$ cat src/rtl/sc_pkg.sv
// +----------------------------------------------------------------------------+
// | sc_pkg : shared stochastic-computing types, constants and LFSR step        |
// | Revision: 1.0                                                               |
// +----------------------------------------------------------------------------+
`default_nettype none

package sc_pkg;

  localparam int SC_WIDTH = 8;
  localparam logic [SC_WIDTH-1:0] SC_TAPS = 8'hB8;

  typedef enum logic [1:0] {
    IDLE = 2'd0,
    RUN  = 2'd1,
    DONE = 2'd2
  } sng_state_t;

  // The zero-detect term splices state 0 into the m-sequence, giving a full 2^W period.
  function automatic logic [SC_WIDTH-1:0] de_bruijn_next(
    input logic [SC_WIDTH-1:0] q,
    input logic [SC_WIDTH-1:0] taps = SC_TAPS
  );
    logic fb;
    fb = (^(q & taps)) ^ (q[SC_WIDTH-2:0] == '0);
    return {q[SC_WIDTH-2:0], fb};
  endfunction

endpackage

`default_nettype wire

$ cat src/rtl/sc_sng_if.sv
// +----------------------------------------------------------------------------+
// | sc_sng_if : operand / bitstream interface of the stochastic generator      |
// | Revision: 1.0                                                               |
// +----------------------------------------------------------------------------+
`default_nettype none

interface sc_sng_if import sc_pkg::*; #(
  parameter int WIDTH = SC_WIDTH
);

  logic             start;
  logic [WIDTH-1:0] x;
  logic             seed_ld;
  logic [WIDTH-1:0] seed;
  logic             busy;
  logic             sn;
  logic             sn_valid;
  logic             last;
  logic             done;

  modport master (
    output start, x, seed_ld, seed,
    input  busy, sn, sn_valid, last, done
  );

  modport slave (
    input  start, x, seed_ld, seed,
    output busy, sn, sn_valid, last, done
  );

endinterface

`default_nettype wire

$ cat src/rtl/sc_lfsr.sv
// +----------------------------------------------------------------------------+
// | sc_lfsr : de Bruijn-extended Fibonacci LFSR with load and enable           |
// | Revision: 1.0                                                               |
// +----------------------------------------------------------------------------+
`default_nettype none

module sc_lfsr import sc_pkg::*; #(
  parameter int               WIDTH = SC_WIDTH,
  parameter logic [WIDTH-1:0] TAPS  = SC_TAPS,
  parameter logic [WIDTH-1:0] SEED  = {{(WIDTH-1){1'b0}}, 1'b1}
) (
  input  wire logic             clk,
  input  wire logic             rst,
  input  wire logic             en,
  input  wire logic             ld,
  input  wire logic [WIDTH-1:0] d,
  output logic      [WIDTH-1:0] q
);

  logic [WIDTH-1:0] r_q;
  logic [WIDTH-1:0] w_next;

  generate
    if (WIDTH == SC_WIDTH) begin : g_pkg_step
      assign w_next = de_bruijn_next(r_q, TAPS);
    end else begin : g_generic_step
      assign w_next = {r_q[WIDTH-2:0], (^(r_q & TAPS)) ^ (r_q[WIDTH-2:0] == '0)};
    end
  endgenerate

  // Load wins over advance so a seed written in the same cycle is never skipped.
  always_ff @(posedge clk) begin
    if (!rst) begin
      r_q <= SEED;
    end else if (ld) begin
      r_q <= d;
    end else if (en) begin
      r_q <= w_next;
    end
  end

  assign q = r_q;

endmodule

`default_nettype wire

$ cat src/rtl/sc_sng.sv
// +----------------------------------------------------------------------------+
// | sc_sng : exact unipolar stochastic number generator (LFSR comparator)      |
// | Revision: 1.0                                                               |
// +----------------------------------------------------------------------------+
`default_nettype none

module sc_sng import sc_pkg::*; #(
  parameter int               WIDTH = SC_WIDTH,
  parameter logic [WIDTH-1:0] TAPS  = SC_TAPS,
  parameter logic [WIDTH-1:0] SEED  = {{(WIDTH-1){1'b0}}, 1'b1}
) (
  input  wire logic clk,
  input  wire logic rst,
  sc_sng_if.slave   bus
);

  localparam logic [WIDTH:0] c_len_last = {1'b0, {WIDTH{1'b1}}};

  sng_state_t       r_state;
  logic [WIDTH-1:0] r_x_q;
  logic [WIDTH:0]   r_len;
  logic             r_busy;
  logic             r_sn;
  logic             r_sn_valid;
  logic             r_last;
  logic             r_done;

  logic [WIDTH-1:0] w_lfsr_q;
  logic             w_lfsr_en;
  logic             w_lfsr_ld;

  assign w_lfsr_en = (r_state == RUN);
  assign w_lfsr_ld = (r_state == IDLE) && bus.seed_ld;

  sc_lfsr #(
    .WIDTH (WIDTH),
    .TAPS  (TAPS),
    .SEED  (SEED)
  ) u_lfsr (
    .clk (clk),
    .rst (rst),
    .en  (w_lfsr_en),
    .ld  (w_lfsr_ld),
    .d   (bus.seed),
    .q   (w_lfsr_q)
  );

  always_ff @(posedge clk) begin
    if (!rst) begin
      r_state    <= IDLE;
      r_x_q      <= '0;
      r_len      <= '0;
      r_busy     <= 1'b0;
      r_sn       <= 1'b0;
      r_sn_valid <= 1'b0;
      r_last     <= 1'b0;
      r_done     <= 1'b0;
    end else begin
      r_busy     <= 1'b0;
      r_sn       <= 1'b0;
      r_sn_valid <= 1'b0;
      r_last     <= 1'b0;
      r_done     <= 1'b0;
      case (r_state)
        IDLE: begin
          if (bus.start) begin
            r_state <= RUN;
            r_x_q   <= bus.x;
            r_len   <= '0;
            r_busy  <= 1'b1;
          end
        end
        RUN: begin
          // Every LFSR state appears once per stream, so exactly x_q of them fall below x_q.
          r_sn       <= (w_lfsr_q < r_x_q);
          r_sn_valid <= 1'b1;
          r_len      <= r_len + 1'b1;
          if (r_len == c_len_last) begin
            r_last  <= 1'b1;
            r_state <= DONE;
          end else begin
            r_busy  <= 1'b1;
          end
        end
        DONE: begin
          r_done  <= 1'b1;
          r_state <= IDLE;
        end
        default: r_state <= IDLE;
      endcase
    end
  end

  assign bus.busy     = r_busy;
  assign bus.sn       = r_sn;
  assign bus.sn_valid = r_sn_valid;
  assign bus.last     = r_last;
  assign bus.done     = r_done;

endmodule

`default_nettype wire

$ cat src/flat_wrapper.sv
// flat-port wrapper written by rule: the top's interface ports become plain ports
module sc_sng_flat import sc_pkg::*;
#(
  parameter int               WIDTH = SC_WIDTH,
  parameter logic [WIDTH-1:0] TAPS  = SC_TAPS,
  parameter logic [WIDTH-1:0] SEED  = {{(WIDTH-1){1'b0}}, 1'b1}
)
  (clk, rst, bus_start, bus_x, bus_seed_ld, bus_seed, bus_busy, bus_sn, bus_sn_valid, bus_last, bus_done);
  sc_sng_if #(.WIDTH(WIDTH)) bus_i ();
  input  wire logic clk;
  input  wire logic rst;
  input wire logic [$bits(bus_i.start)-1:0] bus_start;
  input wire logic [$bits(bus_i.x)-1:0] bus_x;
  input wire logic [$bits(bus_i.seed_ld)-1:0] bus_seed_ld;
  input wire logic [$bits(bus_i.seed)-1:0] bus_seed;
  output wire logic [$bits(bus_i.busy)-1:0] bus_busy;
  output wire logic [$bits(bus_i.sn)-1:0] bus_sn;
  output wire logic [$bits(bus_i.sn_valid)-1:0] bus_sn_valid;
  output wire logic [$bits(bus_i.last)-1:0] bus_last;
  output wire logic [$bits(bus_i.done)-1:0] bus_done;
  assign bus_i.start = bus_start;
  assign bus_i.x = bus_x;
  assign bus_i.seed_ld = bus_seed_ld;
  assign bus_i.seed = bus_seed;
  assign bus_busy = bus_i.busy;
  assign bus_sn = bus_i.sn;
  assign bus_sn_valid = bus_i.sn_valid;
  assign bus_last = bus_i.last;
  assign bus_done = bus_i.done;
  sc_sng #(.WIDTH(WIDTH), .TAPS(TAPS), .SEED(SEED)) u_core (.clk(clk), .rst(rst), .bus(bus_i));
endmodule
$ cat config.mk
export PLATFORM = asap7
export DESIGN_NAME = sc_sng_flat
export DESIGN_NICKNAME = d
export VERILOG_FILES = /design/src/rtl/sc_pkg.sv /design/src/rtl/sc_sng_if.sv /design/src/rtl/sc_lfsr.sv /design/src/rtl/sc_sng.sv /design/src/flat_wrapper.sv
export SDC_FILE = /design/constraint.sdc
export NUM_CORES = 1
export LEC_CHECK = 0
export BUFFER_PORTS_ARGS = -buffer_cell BUFx2_ASAP7_75t_R
export CAP_MARGIN = 40
export CELL_PAD_IN_SITES_DETAIL_PLACEMENT = 0
export CELL_PAD_IN_SITES_GLOBAL_PLACEMENT = 1
export CORE_AREA = 1 1 10.6 10.8
export CORNER = TC
export CTS_CLUSTER_DIAMETER = 40
export DETAILED_ROUTE_END_ITERATION = 10
export DIE_AREA = 0 0 11.6 11.8
export PLACE_DENSITY = 0.6
export SYNTH_ARGS = -nofsm -noshare
export SYNTH_HDL_FRONTEND = slang
export SYNTH_SLANG_ARGS = --single-unit
$ cat constraint.sdc
# times in ps, capacitances in fF
create_clock -name clk -period 670 [get_ports clk]
set_clock_uncertainty 15 [all_clocks]
set_input_delay 134 -clock clk [delete_from_list [all_inputs] [get_ports clk]]
set_output_delay 134 -clock clk [all_outputs]
set_load 5 [all_outputs]
* Word level (Yosys, flattened, before mapping)
Index checks and enable logic that the tools add are counted.
Operators by class: $add $sub $neg 1, $lt $le $gt $ge 1, equal/unequal tests 5, muxes and demuxes 13, bitwise operators 1, reductions and logical operators 10
Operators with widths (count):
- $pmux W9 S2 | 1
- $mux W8 | 2
- $add A9 B1 Y9 const B | 1
- $eq A9 B8 Y1 const B | 1
- $mux W9 | 1
- $lt A8 B8 Y1 | 1
- $reduce_and A2 Y1 | 4
- $reduce_xor A8 Y1 | 1
- $logic_not A7 Y1 | 1
- $mux W1 | 5
- $mux W2 | 2
- $pmux W2 S2 | 1
- $reduce_bool A2 Y1 | 2
- $eq A2 B1 Y1 const B | 1
- $eq A2 B2 Y1 const B | 1
- $logic_not A2 Y1 | 1
- $ne A2 B1 Y1 const B | 1
- $ne A2 B2 Y1 const B | 1
- $pmux W1 S2 | 1
- $logic_and A1 B1 Y1 | 1
- $xor A1 B1 Y1 | 1
Word-level totals: bits in registers 32, output and inout port bits 5, word-level logic and storage cells 40

* Longest topological paths before layout
Gate-level depths: netlist of run 1.
depth after elaboration 4, depth in mapped cells 7

* Cells and area by module
From an unflattened synthesis of run 1, not the netlist that was laid out.
Unflattened totals: cells, all modules 177, area total of the unflattened synthesis 23.299 um^2
Modules (own cells, without submodules):
- sc_sng | instances 1, cells an instance 119, area each 16.228 um^2, sequential area each 6.998 um^2
- sc_lfsr | instances 1, cells an instance 58, area each 7.071 um^2, sequential area each 2.333 um^2

* Worst setup path before layout of run 1
Ideal clock, no wire load.
kind input -> register, from input port bus_start, to register u_core.r_x_q[4], library setup time 20.1 ps, data arrival time 272.5 ps, data required time 634.9 ps, path slack 362.4 ps, stages 6, cells stage by stage INVx1 OR3x1 BUFx2 BUFx2 NAND2x1 OA211x2
On the way: longest elaborated chain between the ends 1
Ends and longest elaborated chain:
- from (decl) | RTL line flat_wrapper.sv:12 | input wire logic [$bits(bus_i.start)-1:0] bus_start;
- $reduce_and A2 Y1 (no line)
- to (signal assigned) | RTL line sc_sng.sv:68 | r_x_q <= bus.x;
- to (decl) | RTL line sc_sng.sv:20 | logic [WIDTH-1:0] r_x_q;
No other way between the ends. A chain may end at the register's enable or synchronous reset.

* Worst setup path after layout of run 1
from register u_core.r_state[1], to register u_core.r_x_q[5]
On the way: longest elaborated chain between the ends 2
Ends and longest elaborated chain:
- from (decl) | RTL line sc_sng.sv:19 | sng_state_t r_state;
- from (signal assigned) | RTL line sc_sng.sv:50 | r_state <= IDLE;
- from (signal assigned) | RTL line sc_sng.sv:67 | r_state <= RUN;
- from (signal assigned) | RTL line sc_sng.sv:80 | r_state <= DONE;
- $logic_not A2 Y1 | RTL line sc_sng.sv:64 | case (r_state)
- $reduce_and A2 Y1 (no line)
No other way between the ends.

==> results of run 1 <==
## layout by cell type, fill, tap and decap left out, types with 3 or more instances in the layout
cell type,n
AND2x2,5
OA21x2,10
NAND2x1,12
DFFHQNx1,32
AND3x1,9
AO32x1,8
AO21x1,11
AOI21x1,3
BUFx2,30
OA211x2,13
NOR2x1,8
OAI21x1,4
INVx1,27
OR3x1,7
AO22x1,3
## cell families (layout without fill, tap and decap cells)
| kind of cell | after synthesis | in the layout | share of synthesized area (%) |
|---|---|---|---|
| simple gates | 48 | 48 | 19.4 |
| flops | 32 | 32 | 41.5 |
| buf+inv | 36 | 59 | 8.17 |
| xor+xnor | 4 | 4 | 2.85 |
| fa+ha+maj | 1 | 1 | 0.583 |
| compound gates | 56 | 56 | 27.5 |
## stage by stage
step                cells  total power, W  worst slack [ps]
floorplan             177       0.0000913               362
global placement      264       0.0000956               337
detailed placement    264       0.0000956               336
CTS                   272        0.000130               367
global route          272        0.000133               357
finish                272        0.000129               368
## metal layers
metal  vias up  wire length (µm)  track usage [%]  part of all wire [%]
M3          68               193             7.25                    44
M5           0                20             1.62                   4.5
M6           0                 0                0                     0
M4          23                34             1.54                   7.7
M1         655                 -                -                     -
M2         816               196             9.58                    44
M7           -                 0                0                     0
## cells in the mapped netlist
library cell / number
BUFx2: 9
AO32x1: 8
XOR2x2: 2
OR4x1: 2
AND2x2: 5
OR3x1: 7
AND2x4: 1
DFFHQNx1: 32
AND4x1: 1
OR2x2: 2
AND3x1: 9
NOR2x1: 8
NOR3x1: 1
AOI21x1: 3
AO221x1: 2
AO22x1: 3
OA21x2: 10
NAND2x1: 12
OAI21x1: 4
AO21x2: 1
XNOR2x2: 2
OA22x2: 1
MAJx2: 1
OA211x2: 13
AO21x1: 11
INVx1: 27
## worst register-to-register path: stages, from the launching register on
cell	delay, ps
DFFHQNx1	100
INVx1	30
OR3x1	80
OR2x2	45
OA211x2	35
## worst max path at each step
stage                   endpoint  slack, ps  cells after the start
3_5_place_dp     u_core.r_x_q[5]        336                      5
3_3_place_gp     u_core.r_x_q[5]        337                      5
4_1_cts          u_core.r_x_q[5]        367                      4
5_1_grt        u_core.r_state[0]        357                      4
2_1_floorplan    u_core.r_x_q[4]        362                      6
6_report         u_core.r_x_q[5]        368                      4
## registers in the layout, indices dropped and copies added, names as in the netlist
register,count
u_core.bus.busy,1
u_core.bus.sn_valid,1
u_core.r_len,9
u_core.u_lfsr.q,8
u_core.bus.done,1
u_core.r_state,2
u_core.bus.last,1
u_core.bus.sn,1
u_core.r_x_q,8
## layout make-up
type                       count  area [µm²]  share of cell area, %
clock inverter                 1      0.0729                  0.276
timing repair buffer          24        1.75                   6.63
multi-input combinational    109        11.3                   42.9
sequential                    32        9.33                   35.3
tap                           72        2.10                   7.95
inverter                      27        1.18                   4.47
clock buffer                   7       0.642                   2.43
## power groups by stage
| stage | logic (W) | clock network [W] | registers (W) |
|---|---|---|---|
| final | 0.0000279 | 0.0000360 | 0.0000651 |
| after global routing | 0.0000294 | 0.0000384 | 0.0000654 |
| after CTS | 0.0000281 | 0.0000368 | 0.0000652 |
| after detailed placement | 0.0000280 | 0 | 0.0000675 |
| after global placement | 0.0000280 | 0 | 0.0000676 |
| after floorplan | 0.0000243 | 0 | 0.0000670 |
==> flow_metrics.env, run 1 <==
export IMPL_outcome="finished clean"
export IMPL_crit_start="u_core.r_state[1]"
export IMPL_via_count=1562
export IMPL_cts_root_buf="BUFx2"
export IMPL_cp_buffers_inverters=1
export IMPL_intPower_w=0.0000919
export IMPL_cts_setup_buffers=0
export IMPL_yosysWarnings=1
export IMPL_cts_buffer_depth=2
export IMPL_ff2ff_setup_slack_ps=368
export IMPL_dp_final_hpwl_um=324
export IMPL_cts_tree="done"
export IMPL_start_kind="register"
export IMPL_die_w_um=11.6
export IMPL_powerDensity_nw_per_um2=4890
export IMPL_whs_ps=50.4
export IMPL_num_nets_final=219
export IMPL_postSynthCellCount=177
export IMPL_tightest_slew_ps=136
export IMPL_yosys_top_cells_area="DFFHQNx1 41%, OA211x2 6.7%, INVx1 5.2%, NAND2x1 4.7%, OA21x2 4.5%"
export IMPL_crit_arrival_ps=341
export IMPL_cts_hold_buf=0
export IMPL_grt_pass1_wl_um=702
export IMPL_cts_buffers=5
export IMPL_critical_path_slowest_cell="DFFHQNx1"
export IMPL_clk_latency_ps=52
export IMPL_fin_area_um2=26.4
export IMPL_vdd_drop_max_uv=951
export IMPL_min_period_over_period_pct=45.1
export IMPL_syn2layout_area_growth_pct=17.4
export IMPL_combPwrFrac_pct=21.7
export IMPL_end_kind="register"
export IMPL_hold_path_class="reg2reg"
export IMPL_path_cells="INVx1 > OR3x1 > OR2x2 > OA211x2"
export IMPL_cp_data_required_time_ps=708
export IMPL_avgRoutedWirePerCell_um=1.63
export IMPL_seqPwrFrac_pct=50.5
export IMPL_synth_nets=197
export IMPL_io_buffers=24
export IMPL_pwr_share_clk_pct=27.9
export IMPL_finalSetupViolCount=0
export IMPL_hold_path_startpoint="u_core.r_state[0]"
export IMPL_fp_row_count=36
export IMPL_placed_area_um2=25.7
export IMPL_min_delay_worst_endpoint="u_core.bus.done"
export IMPL_crit_type="reg2reg"
export IMPL_drt_pass1_iter_count=4
export IMPL_maxCapViolCount=0
export IMPL_yosysTopAreaCell="DFFHQNx1"
export IMPL_nFillCells=452
export IMPL_pin_count=25
export IMPL_finalWirelength_um=443
export IMPL_final_setup_tns_ps=0
export IMPL_die_y_um=11.8
export IMPL_start_util_pct=24.2
export IMPL_max_freq_ghz=3.31
export IMPL_final_min_clock_period_ps=302
export IMPL_grt_pass1_vias=1482
export IMPL_final_hold_violation_count=0
export IMPL_synth_cell_types=26
export IMPL_cts_resized=0
export IMPL_coreArea_um2=92.9
export IMPL_clkSinkCount=32
export IMPL_fin_util_pct=28.4
export IMPL_synth_avg_cell_area_um2=0.127
export IMPL_yosys_area_top_type_share_pct=41.5
export IMPL_rsz0062_at_grt="no"
export IMPL_htree_levels=2
export IMPL_slew_viol_final=0
export IMPL_path_clk_slew_ps=33
export IMPL_dieArea_um2=137
export IMPL_switching_share_pct=28.8
export IMPL_hold_path_depth=1
export IMPL_first_iter_violations=53
export IMPL_maxSlewHeadroom_pct=57.6
export IMPL_gp_congestion=0.531
export IMPL_synth_area_um2=22.5
export IMPL_path_delay_family="simple AND/OR/NAND/NOR gates"
export IMPL_grt_max_degree=29
export IMPL_grt_overflow_total=0
export IMPL_yosysSeqAreaShare_pct=41.5
export IMPL_p_switching_w=0.0000371
export IMPL_drc=0
export IMPL_reg2regPathDepth=4
export IMPL_layout_drive_gt1_share_pct=35.0
export IMPL_diodes=0
export IMPL_path_max_fanout=17
export IMPL_cp_slowest_stage_delay_ps=100
export IMPL_leakagePower_nw=20.9
export IMPL_worstReg2RegStart="u_core.r_state[1]"
export IMPL_synth_ff_latch_count=32
export IMPL_r2r_end="u_core.r_x_q[5]"
export IMPL_track_usage_pct=4.06
export IMPL_ant_nets=0
export IMPL_vias_per_cell=5.74
Power figures use the tool's default switching activity.
==> inputs of run 2 (changes only) <==
--- a/config.mk
+++ b/config.mk
@@ -5,16 +5,17 @@
 export SDC_FILE = /design/constraint.sdc
 export NUM_CORES = 1
 export LEC_CHECK = 0
+export ABC_AREA = 1
 export BUFFER_PORTS_ARGS = -buffer_cell BUFx2_ASAP7_75t_R
 export CAP_MARGIN = 40
 export CELL_PAD_IN_SITES_DETAIL_PLACEMENT = 0
 export CELL_PAD_IN_SITES_GLOBAL_PLACEMENT = 1
-export CORE_AREA = 1 1 10.6 10.8
+export CORE_AREA = 1 1 11.4 11.6
 export CORNER = TC
 export CTS_CLUSTER_DIAMETER = 40
 export DETAILED_ROUTE_END_ITERATION = 10
-export DIE_AREA = 0 0 11.6 11.8
-export PLACE_DENSITY = 0.6
+export DIE_AREA = 0 0 12.4 12.6
+export PLACE_DENSITY = 0.59
 export SYNTH_ARGS = -nofsm -noshare
 export SYNTH_HDL_FRONTEND = slang
 export SYNTH_SLANG_ARGS = --single-unit
==> constraint.sdc (replaced) <==
# times in ps, capacitances in fF
create_clock -name clk -period 310 [get_ports clk]
set_clock_uncertainty 15 [all_clocks]
set_input_delay 62 -clock clk [delete_from_list [all_inputs] [get_ports clk]]
set_output_delay 62 -clock clk [all_outputs]
set_load 5 [all_outputs]
==> run 2 against run 1 <==
Synthesized area grew 16%. Clock power up 94%. Total power up 130%. Critical endpoint is now u_core.u_lfsr.q[0]. Largest cell class unchanged.
==> flow_metrics.env, run 2 <==
export IMPL_top_register="u_core.r_len"
export IMPL_m2_usage_pct=8.72
export IMPL_yosys_area_top_type_share_pct=35.9
export IMPL_max_freq_ghz=3.81
export IMPL_final_common_cell="DFFHQNx1"
export IMPL_clkSinkCount=32
export IMPL_coreArea_um2=106
export IMPL_cp_data_required_time_ps=335
export IMPL_cp_buffers_inverters=1
export IMPL_leakagePower_nw=23.3
export IMPL_ant_nets=0
export IMPL_first_iter_violations=24
export IMPL_path_max_fanout=9
export IMPL_grt_overflow_total=0
export IMPL_path_delay_family="simple AND/OR/NAND/NOR gates"
export IMPL_grt_max_degree=21
export IMPL_start_kind="register"
export IMPL_tightest_slew_ps=93.8
export IMPL_placed_area_um2=29.6
export IMPL_switching_share_pct=32.7
export IMPL_grt_m3_usage_pct=7.54
export IMPL_postSynthCellCount=205
export IMPL_synth_most_common_cell="DFFHQNx1"
export IMPL_yosysSeqAreaShare_pct=35.9
export IMPL_async_flop_share_pct=0
export IMPL_die_y_um=12.6
export IMPL_clk_latency_ps=52
export IMPL_final_min_clock_period_ps=262
export IMPL_yosysTopAreaCell="DFFHQNx1"
export IMPL_avgRoutedWirePerCell_um=1.51
export IMPL_regArea_um2=9.33
export IMPL_synth_area_um2=26.0
export IMPL_cts_buffer_depth=2
export IMPL_powerDensity_nw_per_um2=9690
export IMPL_dp_final_hpwl_um=374
export IMPL_multiInputGateArea_um2=14.5
export IMPL_cts_root_buf="BUFx2"
export IMPL_cts_resized=0
export IMPL_cts_hold_buf=0
export IMPL_outcome="finished clean"
export IMPL_cts_setup_buffers=0
export IMPL_dieArea_um2=156
export IMPL_final_hold_violation_count=0
export IMPL_seqPwrFrac_pct=48.4
export IMPL_hold_path_class="in2reg"
export IMPL_maxSlewHeadroom_pct=70.7
export IMPL_final_setup_tns_ps=0
export IMPL_yosysWarnings=1
export IMPL_yosys_top_cells_area="DFFHQNx1 36%, NOR2x1 9.4%, NAND2x1 7.7%, AOI21x1 6.7%, INVx1 5.2%"
export IMPL_io_buffers=24
export IMPL_cts_tree="done"
export IMPL_p_switching_w=0.0000956
export IMPL_whs_ps=11.5
export IMPL_end_kind="register"
export IMPL_synth_avg_cell_area_um2=0.127
export IMPL_syn2layout_area_growth_pct=15.9
export IMPL_critical_path_slowest_cell="DFFHQNx1"
export IMPL_drc=0
export IMPL_synth_common_cells="32 x DFFHQNx1, 31 x INVx1, 28 x NOR2x1"
export IMPL_maxCapViolCount=0
export IMPL_fin_area_um2=30.2
export IMPL_m4_usage_pct=1.37
export IMPL_cp_slowest_stage_delay_ps=77
export IMPL_cts_buffers=5
export IMPL_layout_common_cells="32 x DFFHQNx1, 31 x INVx1, 29 x BUFx2, 28 x NOR2x1, 23 x NAND2x1"
export IMPL_path_clk_slew_ps=32
export IMPL_nFillCells=553
export IMPL_min_period_over_period_pct=84.6
export IMPL_intPower_w=0.000197
export IMPL_grt_pass1_wl_um=778
export IMPL_rsz0062_at_grt="no"
export IMPL_track_usage_pct=3.93
export IMPL_crit_arrival_ps=287
export IMPL_ys_dominant_reg_cell="DFFHQNx1"
export IMPL_fp_row_count=38
export IMPL_pin_count=25
export IMPL_finalSetupViolCount=0
export IMPL_finalWirelength_um=466
export IMPL_synth_cell_types=24
export IMPL_num_nets_final=252
export IMPL_crit_type="reg2reg"
export IMPL_via_count=1690
export IMPL_drt_pass1_iter_count=4
export IMPL_die_w_um=12.4
export IMPL_start_util_pct=24.5
export IMPL_grt_pass1_vias=1723
export IMPL_vias_per_cell=5.49
export IMPL_top_usage_layer="M2"
export IMPL_synth_ff_latch_count=32
export IMPL_layout_drive_gt1_share_pct=31.5
export IMPL_ff2ff_setup_slack_ps=48
export IMPL_htree_levels=2
export IMPL_gp_congestion=0.510
export IMPL_diodes=0
export IMPL_combPwrFrac_pct=27.7
export IMPL_pwr_share_clk_pct=23.9
export IMPL_largest_reg_flops=9
export IMPL_slew_viol_final=0
export IMPL_synth_nets=225
export IMPL_path_cells="INVx1 > NOR2x1 > NOR2x2 > AO21x1 > OAI21x1"
export IMPL_vdd_drop_max_uv=1880
## run 2: cell count changes after synthesis, moves of 3 or more
cell     before  now
NOR2x1        8   28
AOI21x1       3   15
NAND2x1      12   23
AO32x1        8    0
AOI22x1       0    8
AO21x1       11    4
OA211x2      13    6
OR3x1         7    0
BUFx2         9    3
OAI21x1       4    9
AND3x1        9    5
INVx1        27   31
XOR2x2        2    6
NAND3x1       0    3
## run 2: layer usage
| layer | vias to the layer above | wire, µm |
|---|---|---|
| M6 | 0 | 0 |
| M3 | 54 | 224 |
| M2 | 898 | 197 |
| M1 | 714 | - |
| M4 | 24 | 24 |
| M5 | 0 | 20 |
| M7 | - | 0 |
## run 2: final cells by class
| class | count | area share (%) |
|---|---|---|
| inverters | 32 | 4.98 |
| repair buffers | 27 | 6.67 |
| multi-input cells | 134 | 48.1 |
| clock buffers | 7 | 1.98 |
| well taps | 76 | 7.35 |
| flip-flops and latches | 32 | 30.9 |
## run 2: cells by family after synthesis
kind of cell / after synthesis / synth area share [%]
flip-flops: 32 / 35.9
buffers and inverters: 39 / 8.40
AO/OA/AOI/OAI: 57 / 25.6
XOR/XNOR: 8 / 4.93
AND/OR/NAND/NOR: 66 / 23.7
adder cells (fa/ha/maj): 3 / 1.51
## run 2: per-stage QoR
stage / setup slack, ps / util [%] / power [W] / std cells
floorplan: 78.5 / - / 0.000218 / 205
global placement: 47.3 / 27.8 / 0.000229 / 301
detailed placement: 43.8 / 27.8 / 0.000229 / 301
CTS: 45.1 / 28.4 / 0.000295 / 308
global route: 35.0 / 28.4 / 0.000303 / 308
finish: 47.9 / 28.4 / 0.000292 / 308
## run 2: power groups by stage
stage	Sequential [W]	Combinational, W	Clock [W]
floorplan	0.000145	0.0000725	0
global placement	0.000147	0.0000818	0
detailed placement	0.000147	0.0000818	0
CTS	0.000142	0.0000819	0.0000717
global route	0.000142	0.0000854	0.0000754
finish	0.000142	0.0000810	0.0000697
## run 2: worst min-delay path, delay by kind of cell
family          cells  cell delay (ps)
buf+inv             1               16
compound gates      2               18
## run 2: path summary, 6_finish.rpt
kind	start	end	cells after the start
max	u_core.r_state[1]	u_core.u_lfsr.q[0]	5
min	bus_seed[1]	u_core.u_lfsr.q[1]	3
max reg2reg	u_core.r_state[1]	u_core.u_lfsr.q[0]	5
min reg2reg	u_core.r_len[6]	u_core.r_len[6]	1
